**src/rtl/pc_seq_pkg.sv**
```systemverilog
// Shared types and constants for the PC sequencer: FSM state encoding and trap causes.
package pc_seq_pkg;

  typedef enum logic [1:0] {
    ST_FETCH  = 2'd0,
    ST_EXEC   = 2'd1,
    ST_UPDATE = 2'd2,
    ST_HALTED = 2'd3
  } state_e;

  localparam int unsigned CAUSE_W = 2;
  localparam int unsigned TMO_W   = 8;
  localparam int unsigned RET_W   = 32;

  localparam logic [CAUSE_W-1:0] TRAP_NONE     = 2'd0;
  localparam logic [CAUSE_W-1:0] TRAP_MISALIGN = 2'd1;
  localparam logic [CAUSE_W-1:0] TRAP_TIMEOUT  = 2'd2;

endpackage

```
**src/rtl/pc_next_calc.sv**
```systemverilog
// Combinational next-PC selection (jalr > jump > taken branch > sequential) and target alignment check.
module pc_next_calc #(
  parameter int unsigned XLEN = 64
) (
  input  logic [XLEN-1:0] pc_i,
  input  logic            branch_i,
  input  logic            zero_i,
  input  logic            jump_i,
  input  logic            jalr_i,
  input  logic [XLEN-1:0] imm_i,
  input  logic [XLEN-1:0] jalr_base_i,
  output logic [XLEN-1:0] next_pc_c,
  output logic            misalign_c
);

  logic [XLEN-1:0] jalr_sum;
  logic [XLEN-1:0] rel_target;
  logic [XLEN-1:0] seq_target;

  assign jalr_sum   = jalr_base_i + imm_i;
  assign rel_target = pc_i + (imm_i << 1);
  assign seq_target = pc_i + XLEN'(4);

  always_comb begin
    next_pc_c = seq_target;
    if (jalr_i) begin
      next_pc_c = {jalr_sum[XLEN-1:1], 1'b0};
    end else if (jump_i || (branch_i && zero_i)) begin
      next_pc_c = rel_target;
    end
  end

  // Instructions are 4-byte aligned; any low bit set in the target is a fault.
  assign misalign_c = |next_pc_c[1:0];

endmodule

```
**src/rtl/pc_sequencer.sv**
```systemverilog
// Multi-cycle PC controller: fetch handshake with timeout, execute wait, PC update with traps.
module pc_sequencer #(
  parameter int unsigned     XLEN        = 64,
  parameter logic [XLEN-1:0] RESET_PC    = '0,
  parameter logic [XLEN-1:0] TRAP_VECTOR = XLEN'(64'h100),
  parameter int unsigned     FETCH_TMO   = 15
) (
  input  logic            clk,
  input  logic            rst,
  output logic            imem_req,
  output logic [XLEN-1:0] imem_addr,
  input  logic            imem_ack,
  output logic            exec_start,
  input  logic            exec_done,
  input  logic            branch,
  input  logic            zero,
  input  logic            jump,
  input  logic            jalr,
  input  logic [XLEN-1:0] imm,
  input  logic [XLEN-1:0] jalr_base,
  input  logic            halt,
  output logic [XLEN-1:0] pc,
  output logic            trap,
  output logic [1:0]      trap_cause,
  output logic [31:0]     retired
);

  import pc_seq_pkg::*;

  localparam logic [TMO_W-1:0] TMO_LAST = TMO_W'(FETCH_TMO - 1);
  localparam logic [RET_W-1:0] RET_MAX  = '1;

  state_e             state_q, state_d;
  logic [XLEN-1:0]    pc_q, pc_d;
  logic [XLEN-1:0]    next_pc_q, next_pc_d;
  logic               misalign_q, misalign_d;
  logic               halt_q, halt_d;
  logic [TMO_W-1:0]   tmo_q, tmo_d;
  logic [RET_W-1:0]   retired_q, retired_d;
  logic               imem_req_q, imem_req_d;
  logic               exec_start_q, exec_start_d;
  logic               trap_q, trap_d;
  logic [CAUSE_W-1:0] cause_q, cause_d;

  logic [XLEN-1:0]    calc_pc_c;
  logic               calc_misalign_c;

  pc_next_calc #(
    .XLEN (XLEN)
  ) u_next (
    .pc_i        (pc_q),
    .branch_i    (branch),
    .zero_i      (zero),
    .jump_i      (jump),
    .jalr_i      (jalr),
    .imm_i       (imm),
    .jalr_base_i (jalr_base),
    .next_pc_c   (calc_pc_c),
    .misalign_c  (calc_misalign_c)
  );

  always_ff @(posedge clk) begin
    if (rst) begin
      state_q      <= ST_FETCH;
      pc_q         <= RESET_PC;
      next_pc_q    <= RESET_PC;
      misalign_q   <= 1'b0;
      halt_q       <= 1'b0;
      tmo_q        <= '0;
      retired_q    <= '0;
      imem_req_q   <= 1'b0;
      exec_start_q <= 1'b0;
      trap_q       <= 1'b0;
      cause_q      <= TRAP_NONE;
    end else begin
      state_q      <= state_d;
      pc_q         <= pc_d;
      next_pc_q    <= next_pc_d;
      misalign_q   <= misalign_d;
      halt_q       <= halt_d;
      tmo_q        <= tmo_d;
      retired_q    <= retired_d;
      imem_req_q   <= imem_req_d;
      exec_start_q <= exec_start_d;
      trap_q       <= trap_d;
      cause_q      <= cause_d;
    end
  end

  always_comb begin
    state_d      = state_q;
    pc_d         = pc_q;
    next_pc_d    = next_pc_q;
    misalign_d   = misalign_q;
    halt_d       = halt_q;
    tmo_d        = tmo_q;
    retired_d    = retired_q;
    exec_start_d = 1'b0;
    trap_d       = 1'b0;
    cause_d      = cause_q;

    unique case (state_q)
      ST_FETCH: begin
        // The first cycle after reset has no request on the bus yet, so nothing is accepted.
        if (imem_req_q) begin
          if (imem_ack) begin
            state_d      = ST_EXEC;
            exec_start_d = 1'b1;
            tmo_d        = '0;
          end else if (tmo_q == TMO_LAST) begin
            trap_d  = 1'b1;
            cause_d = TRAP_TIMEOUT;
            pc_d    = TRAP_VECTOR;
            tmo_d   = '0;
          end else begin
            tmo_d = tmo_q + TMO_W'(1);
          end
        end
      end
      ST_EXEC: begin
        if (exec_done) begin
          next_pc_d  = calc_pc_c;
          misalign_d = calc_misalign_c;
          halt_d     = halt;
          state_d    = ST_UPDATE;
        end
      end
      ST_UPDATE: begin
        retired_d = (retired_q == RET_MAX) ? retired_q : retired_q + RET_W'(1);
        if (misalign_q) begin
          pc_d    = TRAP_VECTOR;
          trap_d  = 1'b1;
          cause_d = TRAP_MISALIGN;
        end else begin
          pc_d = next_pc_q;
        end
        state_d = halt_q ? ST_HALTED : ST_FETCH;
      end
      ST_HALTED: begin
        state_d = ST_HALTED;
      end
      default: begin
        state_d = ST_FETCH;
      end
    endcase
  end

  // Request is registered and tracks the state being entered.
  assign imem_req_d = (state_d == ST_FETCH);

  assign imem_req   = imem_req_q;
  assign imem_addr  = pc_q;
  assign exec_start = exec_start_q;
  assign pc         = pc_q;
  assign trap       = trap_q;
  assign trap_cause = cause_q;
  assign retired    = retired_q;

endmodule

```
**config.mk**
```make
export PLATFORM = asap7
export DESIGN_NAME = pc_sequencer
export DESIGN_NICKNAME = d
export VERILOG_FILES = /design/src/rtl/pc_seq_pkg.sv /design/src/rtl/pc_next_calc.sv /design/src/rtl/pc_sequencer.sv
export SDC_FILE = /design/constraint.sdc
export NUM_CORES = 1
export LEC_CHECK = 0
export BUFFER_PORTS_ARGS = -buffer_cell BUFx4_ASAP7_75t_R
export CAP_MARGIN = 20
export CELL_PAD_IN_SITES_DETAIL_PLACEMENT = 2
export CELL_PAD_IN_SITES_GLOBAL_PLACEMENT = 2
export CORE_MARGIN = 1.5
export CORE_UTILIZATION = 41
export CORNER = TC
export DETAILED_ROUTE_END_ITERATION = 7
export PLACE_DENSITY = 0.95
export SLEW_MARGIN = 25
export SYNTH_ARGS = -nofsm -noshare
export SYNTH_HDL_FRONTEND = slang
export SYNTH_SLANG_ARGS = --single-unit
```
**constraint.sdc**
```tcl
# times in ps, capacitances in fF
create_clock -name clk -period 855 [get_ports clk]
set_clock_uncertainty 20 [all_clocks]
set_input_delay 85.5 -clock clk [delete_from_list [all_inputs] [get_ports clk]]
set_output_delay 85.5 -clock clk [all_outputs]
set_load 2 [all_outputs]
```
==> results.py, run 1 <==
metrics = {
    "routing": {
        "drt-total-wl_um": 11000,
        "avgViaCountPerCell": 8.90,
        "dr_total_vias": 27100,
        "first_iter_violations": 664,
        "drc": 0,
        "dr.pass1.iters": 4,
        "wl_per_cell_um": 3.62,
        "ant_nets": 0,
    },
    "die": {
        "core_area_um2": 750,
        "die_w_um": 30.5,
        "pin_count": 302,
        "die-area_um2": 932,
        "die_h_um": 30.5,
        "initial_core_util_pct": 41.4,
        "num_rows": 101,
    },
    "global_routing": {
        "grt_usage_pct": 13.8,
        "grt_max_degree": 53,
        "overflow": 0,
        "grt_pass1_vias": 25800,
        "grt_pass1_wl_um": 16000,
    },
    "clock_tree": {
        "clockRootBuffer": "BUFx8",
        "cts_buffers": 17,
        "clkLatencyLatePin_ps": 88,
        "cts.sinks": 177,
        "cts_tree": "built",
        "path_clk_slew_ps": 15,
        "cts_max_level": 4,
        "clk_path_buf_depth": 2,
    },
    "run": {
        "cap_violations": 0,
    },
    "sta": {
        "tightest_slew_ps": 213,
        "hold_viol": 0,
        "layout_min_cycle_time_ps": 630,
        "setup_ws_ps": 225,
        "drv_slew": 0,
        "rsz0062_at_grt": "false",
        "max_slew_margin_pct": 33.4,
        "clock.fmax_mhz": 1590,
        "fin_crit_sh_pct": 73.7,
        "fin_setup_tns_ps": 0,
        "setup_viol": 0,
    },
    "worst_setup_path": {
        "slowest_stage": "DFFHQNx1",
        "crit_required_ps": 903,
        "cp_top_family": "simple AND/OR/NAND/NOR gates",
        "cpPeakStageDelay_ps": 77,
        "critPathArrivalTime_ps": 678,
        "critPathKind": "reg2reg",
        "crit_chain": "OR5x1 > OR4x1 > OR2x2 > OR5x1 > OR5x1 > OR5x1 > OR5x1 > NAND2x1 > AO221x1 > AND4x2",
        "worstPathBufferInverterCount": 0,
        "cp-end-kind": "flop",
        "cp_common_cell": "OR5x1",
        "cp_max_fo": 8,
        "cp-start-kind": "flop",
    },
    "placement": {
        "dpl.cell_count": 3015,
        "gp_congestion": 0.653,
        "numPortBuffers": 301,
        "pre_cts_slack_ps": 244,
        "hpwl_um": 8670,
    },
    "finish": {
        "stdcell_count": 3048,
        "multiInputGateArea_um2": 235,
        "drive_gt1_share_pct": 50.8,
        "fill_cells": 4852,
        "regArea_um2": 51.6,
        "antenna_cells": 0,
        "fin_nets": 2921,
        "synthToLayoutAreaGrowth_pct": 10.3,
    },
    "yosys": {
        "yosysWarnings": 1,
        "synth_seq_area_share_pct": 16.6,
        "avgSynthCellArea_um2": 0.116,
        "synth_cell_type_count": 41,
        "synth_nets": 2814,
        "synthesis.area_um2": 311,
        "ys.flop_type": "DFFHQNx1",
        "synthCells": 2675,
        "synth-seq-cells": 177,
        "synth-async-reset-ratio_pct": 0,
    },
    "power_and_ir_drop": {
        "vdd_drop_max_mv": 1.94,
        "power.density_nw_per_um2": 2370,
        "power_leakage_nw": 341,
    },
    "worst_hold_path": {
        "min_path_type": "in2reg",
    },
    "run_status": {
        "status": "completed",
    },
}
-- logic make-up after synthesis --
| family | synth area share (%) |
|---|---|
| xor gates and xnor gates | 13.9 |
| buffers and inverters | 7.83 |
| adders and majority gates | 4.14 |
| AOI/OAI and AO/OA | 28.9 |
| and+or+nand+nor | 28.6 |
| DFF | 16.6 |
-- state kept, by name, indices dropped and copies added (netlist names) --
register,count
state_q,2
retired,32
misalign_q,1
tmo_q,8
trap_cause,2
imem_addr,64
imem_req,1
next_pc_q,64
halt_q,1
trap,1
exec_start,1
-- metrics by stage --
step | utilization, % | cell area (um2) | total power, W | hold WS (ps)
floorplan | - | 311 | 0.000463 | 39.1
global placement | 44.5 | 333 | 0.000509 | 40.8
detailed placement | 44.5 | 334 | 0.000514 | 40.8
CTS | 45.7 | 343 | 0.000811 | 1.04
global route | 45.7 | 343 | 0.000829 | 14.2
finish | 45.7 | 343 | 0.000812 | 22.8
-- repair_timing --
action,CTS,global route
endpoints found under the hold margin,0,1
hold buffers,0,1
setup buffers,0,0
gates resized for setup,0,0
-- cells in the mapped netlist (100+ instances only) --
library cell | number | area [um2]
AO21x1 | 207 | 18.1
BUFx2 | 226 | 16.5
DFFHQNx1 | 177 | 51.6
XNOR2x2 | 167 | 26.8
XOR2x2 | 103 | 16.5
INVx1 | 169 | 7.39
AND2x2 | 375 | 32.8
OA21x2 | 120 | 12.2
OA211x2 | 100 | 11.7
AND3x1 | 143 | 12.5
OR3x1 | 101 | 8.84
NAND2x1 | 117 | 10.2
-- path summary, 6_finish.rpt --
check | startpoint | endpoint | slack [ps] | cells after the start
setup / recovery | imem_addr[3] | next_pc_q[62] | 225 | 10
hold / removal | halt | halt_q | 23 | 2
setup reg to reg | imem_addr[3] | next_pc_q[62] | 225 | 10
hold reg to reg | next_pc_q[21] | next_pc_q[21] | 42 | 1
-- area by class of cell --
| type | count | share of cell area (%) |
|---|---|---|
| Clock buffer | 21 | 1.90 |
| Clock inverter | 11 | 0.749 |
| Inverter | 169 | 2.17 |
| Multi-Input combinational cell | 2098 | 68.5 |
| Sequential cell | 177 | 15.1 |
| Tap cell | 253 | 2.15 |
| Timing Repair Buffer | 319 | 9.47 |
-- metal layers --
| layer | track usage [%] | vias up | routed length [um] |
|---|---|---|---|
| M6 | 0 | 0 | 0 |
| M5 | 3.62 | 0 | 418 |
| M3 | 29.7 | 1814 | 5580 |
| M7 | 0 | - | 0 |
| M1 | - | 9644 | - |
| M4 | 4.04 | 290 | 1180 |
| M2 | 29.2 | 15400 | 3860 |
-- power by group --
part	switching (W)	internal (W)	total, W
registers	0.00000373	0.000252	0.000256
clock network	0.000128	0.000174	0.000302
logic	0.000127	0.000127	0.000254
total	0.000259	0.000553	0.000812
-- cell usage in the layout, fill, tap and decap left out, types with 67 or more instances in the layout --
cell	n
AND2x2	375
AND3x1	143
AO21x1	206
AO221x1	67
BUFx4	301
DFFHQNx1	177
INVx1	168
MAJx2	95
NAND2x1	117
OA211x2	100
OA21x2	120
OR2x2	68
OR3x1	101
XNOR2x2	167
XOR2x2	103
Note: power is estimated with default switching activity, not from simulation.
==> inputs of run 2 (changes only) <==
- CORE_UTILIZATION: 41 -> 34
- PLACE_DENSITY: 0.95 -> 0.85
- clock period: 855 -> 520 ps (I/O delays scaled with it)
==> results.py, run 2 (same netlist as run 1, synthesis figures left out) <==
metrics = {
    "die": {
        "core_area_um2": 905,
        "num_rows": 111,
        "die_h_um": 33.2,
        "initial_core_util_pct": 34.3,
        "die_w_um": 33.2,
        "pin_count": 302,
        "die-area_um2": 1100,
    },
    "sta": {
        "hold_viol": 0,
        "setup_ws_ps": -13.8,
        "layout_min_cycle_time_ps": 534,
        "tightest_slew_ps": 207,
        "clock.fmax_mhz": 1870,
        "drv_slew": 0,
        "max_slew_margin_pct": 35.5,
        "setup_viol": 2,
        "rsz0062_at_grt": "true",
        "fin_crit_sh_pct": 103,
    },
    "placement": {
        "hpwl_um": 9030,
        "dpl.cell_count": 3127,
        "numPortBuffers": 301,
        "gp_congestion": 0.607,
    },
    "worst_setup_path": {
        "worstPathBufferInverterCount": 1,
        "crit_required_ps": 569,
        "crit_path_end": "next_pc_q[62]",
        "reg2reg_slack_ps": -14,
        "cp_num_cells": 11,
        "critPathLaunch": "imem_addr[2]",
        "cp_max_fo": 6,
        "r2r_end": "next_pc_q[62]",
        "r2r-start": "imem_addr[2]",
        "crit_chain": "OR5x1 > OR4x1 > BUFx6f > OR2x2 > OR5x1 > OR5x1 > OR5x1 > OR5x1 > NAND2x1 > AO221x1 > AND4x2",
        "rr_worst_depth": 11,
        "critPathArrivalTime_ps": 583,
        "critPathKind": "reg2reg",
        "cp_common_cell": "OR5x1",
        "cp-end-kind": "flop",
        "slowest_stage": "OR5x1",
        "cpPeakStageDelay_ps": 63,
        "cp_top_family": "simple AND/OR/NAND/NOR gates",
        "cp-start-kind": "flop",
    },
    "clock_tree": {
        "cts.sinks": 177,
        "clockRootBuffer": "BUFx8",
        "clk_path_buf_depth": 2,
        "cts_max_level": 4,
        "clkLatencyLatePin_ps": 89,
        "cts_buffers": 17,
        "path_clk_slew_ps": 16,
        "cts_tree": "built",
    },
    "finish": {
        "final_cell_mix": "AND2x2 (375), BUFx4 (301), AO21x1 (206)",
        "fin_nets": 3019,
        "antenna_cells": 0,
        "fin_util_pct": 39.0,
        "layout_commonest_cell": "AND2x2",
        "stdcell_count": 3171,
        "drive_gt1_share_pct": 52.6,
        "synthToLayoutAreaGrowth_pct": 13.6,
    },
    "global_routing": {
        "overflow": 0,
        "grt_pass1_wl_um": 15800,
        "grt_max_degree": 65,
        "grt_usage_pct": 11.5,
        "grt_pass1_vias": 25700,
    },
    "power_and_ir_drop": {
        "power.density_nw_per_um2": 3780,
        "power_leakage_nw": 361,
        "vdd_drop_max_mv": 2.04,
        "power.total_w": 0.00133,
    },
    "routing": {
        "dr.pass1.iters": 5,
        "dr_total_vias": 27200,
        "ant_nets": 0,
        "drt-total-wl_um": 11000,
        "wl_per_cell_um": 3.47,
        "first_iter_violations": 577,
        "drc": 0,
        "avgViaCountPerCell": 8.59,
    },
    "run": {
        "cap_violations": 0,
    },
    "run_status": {
        "violations": "setup timing",
        "status": "complete, but fails checks",
    },
    "worst_hold_path": {
        "min_path_type": "in2reg",
    },
}
run 2: cell types whose count changed in the layout (fill, tap and decap cells not counted), sizes merged:
cell and delta:
BUF +95, CKINVDC +2, INV +1
run 2: through the flow:
step | cell area (um2) | worst slack [ps] | setup TNS (ps) | hold WS, ps
after floorplan | 311 | -19.3 | -31.3 | 33.9
after global placement | 342 | -25.8 | -35.3 | 40.7
after detailed placement | 343 | -29.0 | -54.7 | 41.1
after CTS | 352 | -12.6 | -16.7 | 7.62
after global routing | 353 | -20.8 | -31.9 | 6.52
final | 353 | -13.8 | -17.6 | 11.9
run 2: worst min-delay path by stage:
stage / end / start / cells after the start / slack [ps]
after floorplan: exec_start / imem_ack / 1 / 34
after global placement: next_pc_q[32] / next_pc_q[32] / 1 / 41
after detailed placement: next_pc_q[4] / next_pc_q[4] / 1 / 41
after CTS: exec_start / imem_ack / 4 / 8
after global routing: state_q[1] / exec_done / 5 / 7
final: exec_start / imem_ack / 4 / 12
run 2: where the power goes:
part / leakage (nW) / switching, W / internal, W / total, W
combinational: 310 / 0.000208 / 0.000213 / 0.000421
clock: 11.9 / 0.000229 / 0.000263 / 0.000492
sequential: 38.8 / 0.00000557 / 0.000413 / 0.000419
total: 361 / 0.000443 / 0.000889 / 0.00133
run 2: layout make-up:
| cell class | instances | area, um2 |
|---|---|---|
| Inverter | 169 | 7.44 |
| Clock buffer | 18 | 5.74 |
| Multi-Input combinational cell | 2098 | 235 |
| Sequential cell | 177 | 51.6 |
| Clock inverter | 14 | 3.57 |
| Timing Repair Buffer | 417 | 41.7 |
| Tap cell | 278 | 8.11 |
| Fill cell | 5482 | 552 |
run 2: repair_timing:
item,CTS,global route
endpoints found under the setup margin,4,9
setup buffers,1,6
hold endpoints to repair,5,0
hold buffers,5,0
pin swaps,3,7
gates resized for setup,1,1
run 2: worst register-to-register path, stage by stage, from the launching register on:
cell and delay [ps]:
DFFHQNx1 55, OR5x1 61, OR4x1 47, BUFx6f 23, OR2x2 25, OR5x1 63
OR5x1 55, OR5x1 45, OR5x1 48, NAND2x1 17, AO221x1 26, AND4x2 34
run 2: layer usage:
layer	GRT usage [%]	share of wire [%]	vias up	wire, um
M1	-	-	9840	-
M2	25.9	38	15600	4210
M3	23.6	48	1572	5310
M4	3.56	9.9	276	1090
M5	2.75	3.5	0	382
M6	0	0	0	0
M7	0	0	-	0
==> inputs of run 3 (changes only) <==
- BUFFER_PORTS_ARGS: -buffer_cell BUFx4_ASAP7_75t_R -> -buffer_cell BUFx2_ASAP7_75t_R
==> results.py, run 3 (same netlist as run 1, synthesis figures left out) <==
metrics = {
    "global_routing": {
        "grt_pass1_vias": 26000,
        "grt_max_degree": 65,
        "overflow": 0,
        "grt_usage_pct": 11.7,
        "grt_pass1_wl_um": 16100,
    },
    "worst_setup_path": {
        "cp-start-kind": "flop",
        "critPathKind": "reg2reg",
        "cp-end-kind": "flop",
        "crit_required_ps": 568,
        "critPathArrivalTime_ps": 575,
        "cp_max_fo": 5,
    },
    "run_status": {
        "status": "complete, but fails checks",
        "violations": "setup timing",
    },
    "routing": {
        "dr.pass1.iters": 4,
        "first_iter_violations": 746,
        "drt-total-wl_um": 11100,
        "ant_nets": 0,
        "m4WireLength_um": 1170,
        "dr_total_vias": 27400,
        "avgViaCountPerCell": 8.63,
        "drc": 0,
        "m2_length_um": 4140,
        "dr_wl_m3_um": 5490,
        "wl_per_cell_um": 3.50,
    },
    "placement": {
        "place_area_um2": 334,
        "gp_congestion": 0.611,
        "dpl.cell_count": 3131,
        "pre_cts_slack_ps": -10.2,
        "hpwl_um": 9010,
        "numPortBuffers": 301,
    },
    "finish": {
        "regArea_um2": 51.6,
        "stdcell_count": 3178,
        "synthToLayoutAreaGrowth_pct": 10.9,
        "final_cell_mix": "AND2x2 (375), BUFx2 (306), AO21x1 (206)",
        "multiInputGateArea_um2": 235,
        "layout_commonest_cell": "AND2x2",
        "fin_nets": 3026,
        "design_area_um2": 344,
        "antenna_cells": 0,
        "fill_cells": 5554,
        "drive_gt1_share_pct": 52.7,
    },
    "sta": {
        "fin_crit_sh_pct": 102,
        "max_slew_margin_pct": 32.5,
        "drv_slew": 0,
        "hold_viol": 0,
        "setup_ws_ps": -7.85,
        "hold_slack_ps": 7.01,
        "setup_viol": 2,
        "clock.fmax_mhz": 1890,
        "layout_min_cycle_time_ps": 528,
        "tightest_slew_ps": 216,
        "rsz0062_at_grt": "true",
        "fin_setup_tns_ps": -8.04,
    },
    "clock_tree": {
        "cts_buffers": 17,
        "cts_max_level": 4,
        "path_clk_slew_ps": 15,
        "cts.sinks": 177,
        "cts_tree": "built",
        "clkLatencyLatePin_ps": 89,
        "clockRootBuffer": "BUFx8",
        "clk_path_buf_depth": 2,
    },
    "die": {
        "core_area_um2": 905,
        "die_h_um": 33.2,
        "die_w_um": 33.2,
        "pin_count": 302,
        "die-area_um2": 1100,
        "initial_core_util_pct": 34.3,
        "num_rows": 111,
    },
    "power_and_ir_drop": {
        "power_frac_clock_pct": 37.6,
        "p_switching_w": 0.000434,
        "power.density_nw_per_um2": 3870,
        "cell_internal_pwr_w": 0.000897,
        "comb_power_share_pct": 30.9,
        "switching_share_pct": 32.6,
        "power_leakage_nw": 338,
        "pwr-share-seq_pct": 31.5,
        "vdd_drop_max_mv": 2.14,
    },
    "run": {
        "cap_violations": 0,
    },
    "worst_hold_path": {
        "min_path_type": "in2reg",
    },
}
-- run 3: changes by cell type in the layout (fill, tap and decap cells not counted), moves of 6 or more --
cell,delta
BUFx6f,-6
BUFx2,+301
BUFx4,-301
BUFx3,+13
-- run 3: final cells by class --
cell class	count	share of cell area [%]
Clock buffer	20	1.83
Tap cell	278	2.35
Timing Repair Buffer	424	9.63
Sequential cell	177	15.0
Clock inverter	12	0.885
Inverter	169	2.16
Multi-Input combinational cell	2098	68.2
-- run 3: final timing paths --
path	from	endpoint	slack (ps)	cells after the start
setup / recovery	imem_addr[6]	next_pc_q[62]	-8	10
setup reg to reg	imem_addr[6]	next_pc_q[62]	-8	10
hold / removal	imem_ack	exec_start	7	4
hold reg to reg	next_pc_q[11]	next_pc_q[11]	41	1
-- run 3: worst max-delay path: stages (launching register included) --
cell      delay (ps)
DFFHQNx1          54
OR5x1             60
OR4x1             50
OR2x2             29
OR5x1             64
OR5x1             57
OR5x1             45
OR5x1             49
NAND2x1           18
AO221x1           26
AND4x2            34
-- run 3: metal layers --
layer | vias to the layer above | part of all wire (%) | GRT usage [%]
M7 | - | 0 | 0
M5 | 2 | 3.0 | 2.57
M6 | 0 | 0.0090 | 0
M2 | 15500 | 37 | 25.6
M4 | 255 | 10 | 3.82
M1 | 9854 | - | -
M3 | 1777 | 49 | 24.6
-- run 3: power groups by stage --
stage / sequential (W) / clock (W) / combinational, W
floorplan: 0.000432 / 0 / 0.000329
global placement: 0.000433 / 0 / 0.000402
detailed placement: 0.000433 / 0 / 0.000408
CTS: 0.000420 / 0.000504 / 0.000410
global route: 0.000419 / 0.000516 / 0.000426
finish: 0.000420 / 0.000500 / 0.000412
-- run 3: what timing repair did --
action | in CTS | in global routing
gates resized for setup | 2 | 1
setup buffers | 8 | 3
pin swaps | 7 | 4
hold buffers | 5 | 0
hold endpoints to repair | 5 | 0
endpoints found under the setup margin | 10 | 4
-- run 3: through the flow --
stage	util (%)	total power [W]
global route	38.1	0.00136
detailed placement	36.9	0.000841
finish	38.1	0.00133
global placement	36.9	0.000835
CTS	38.0	0.00133
floorplan	-	0.000761
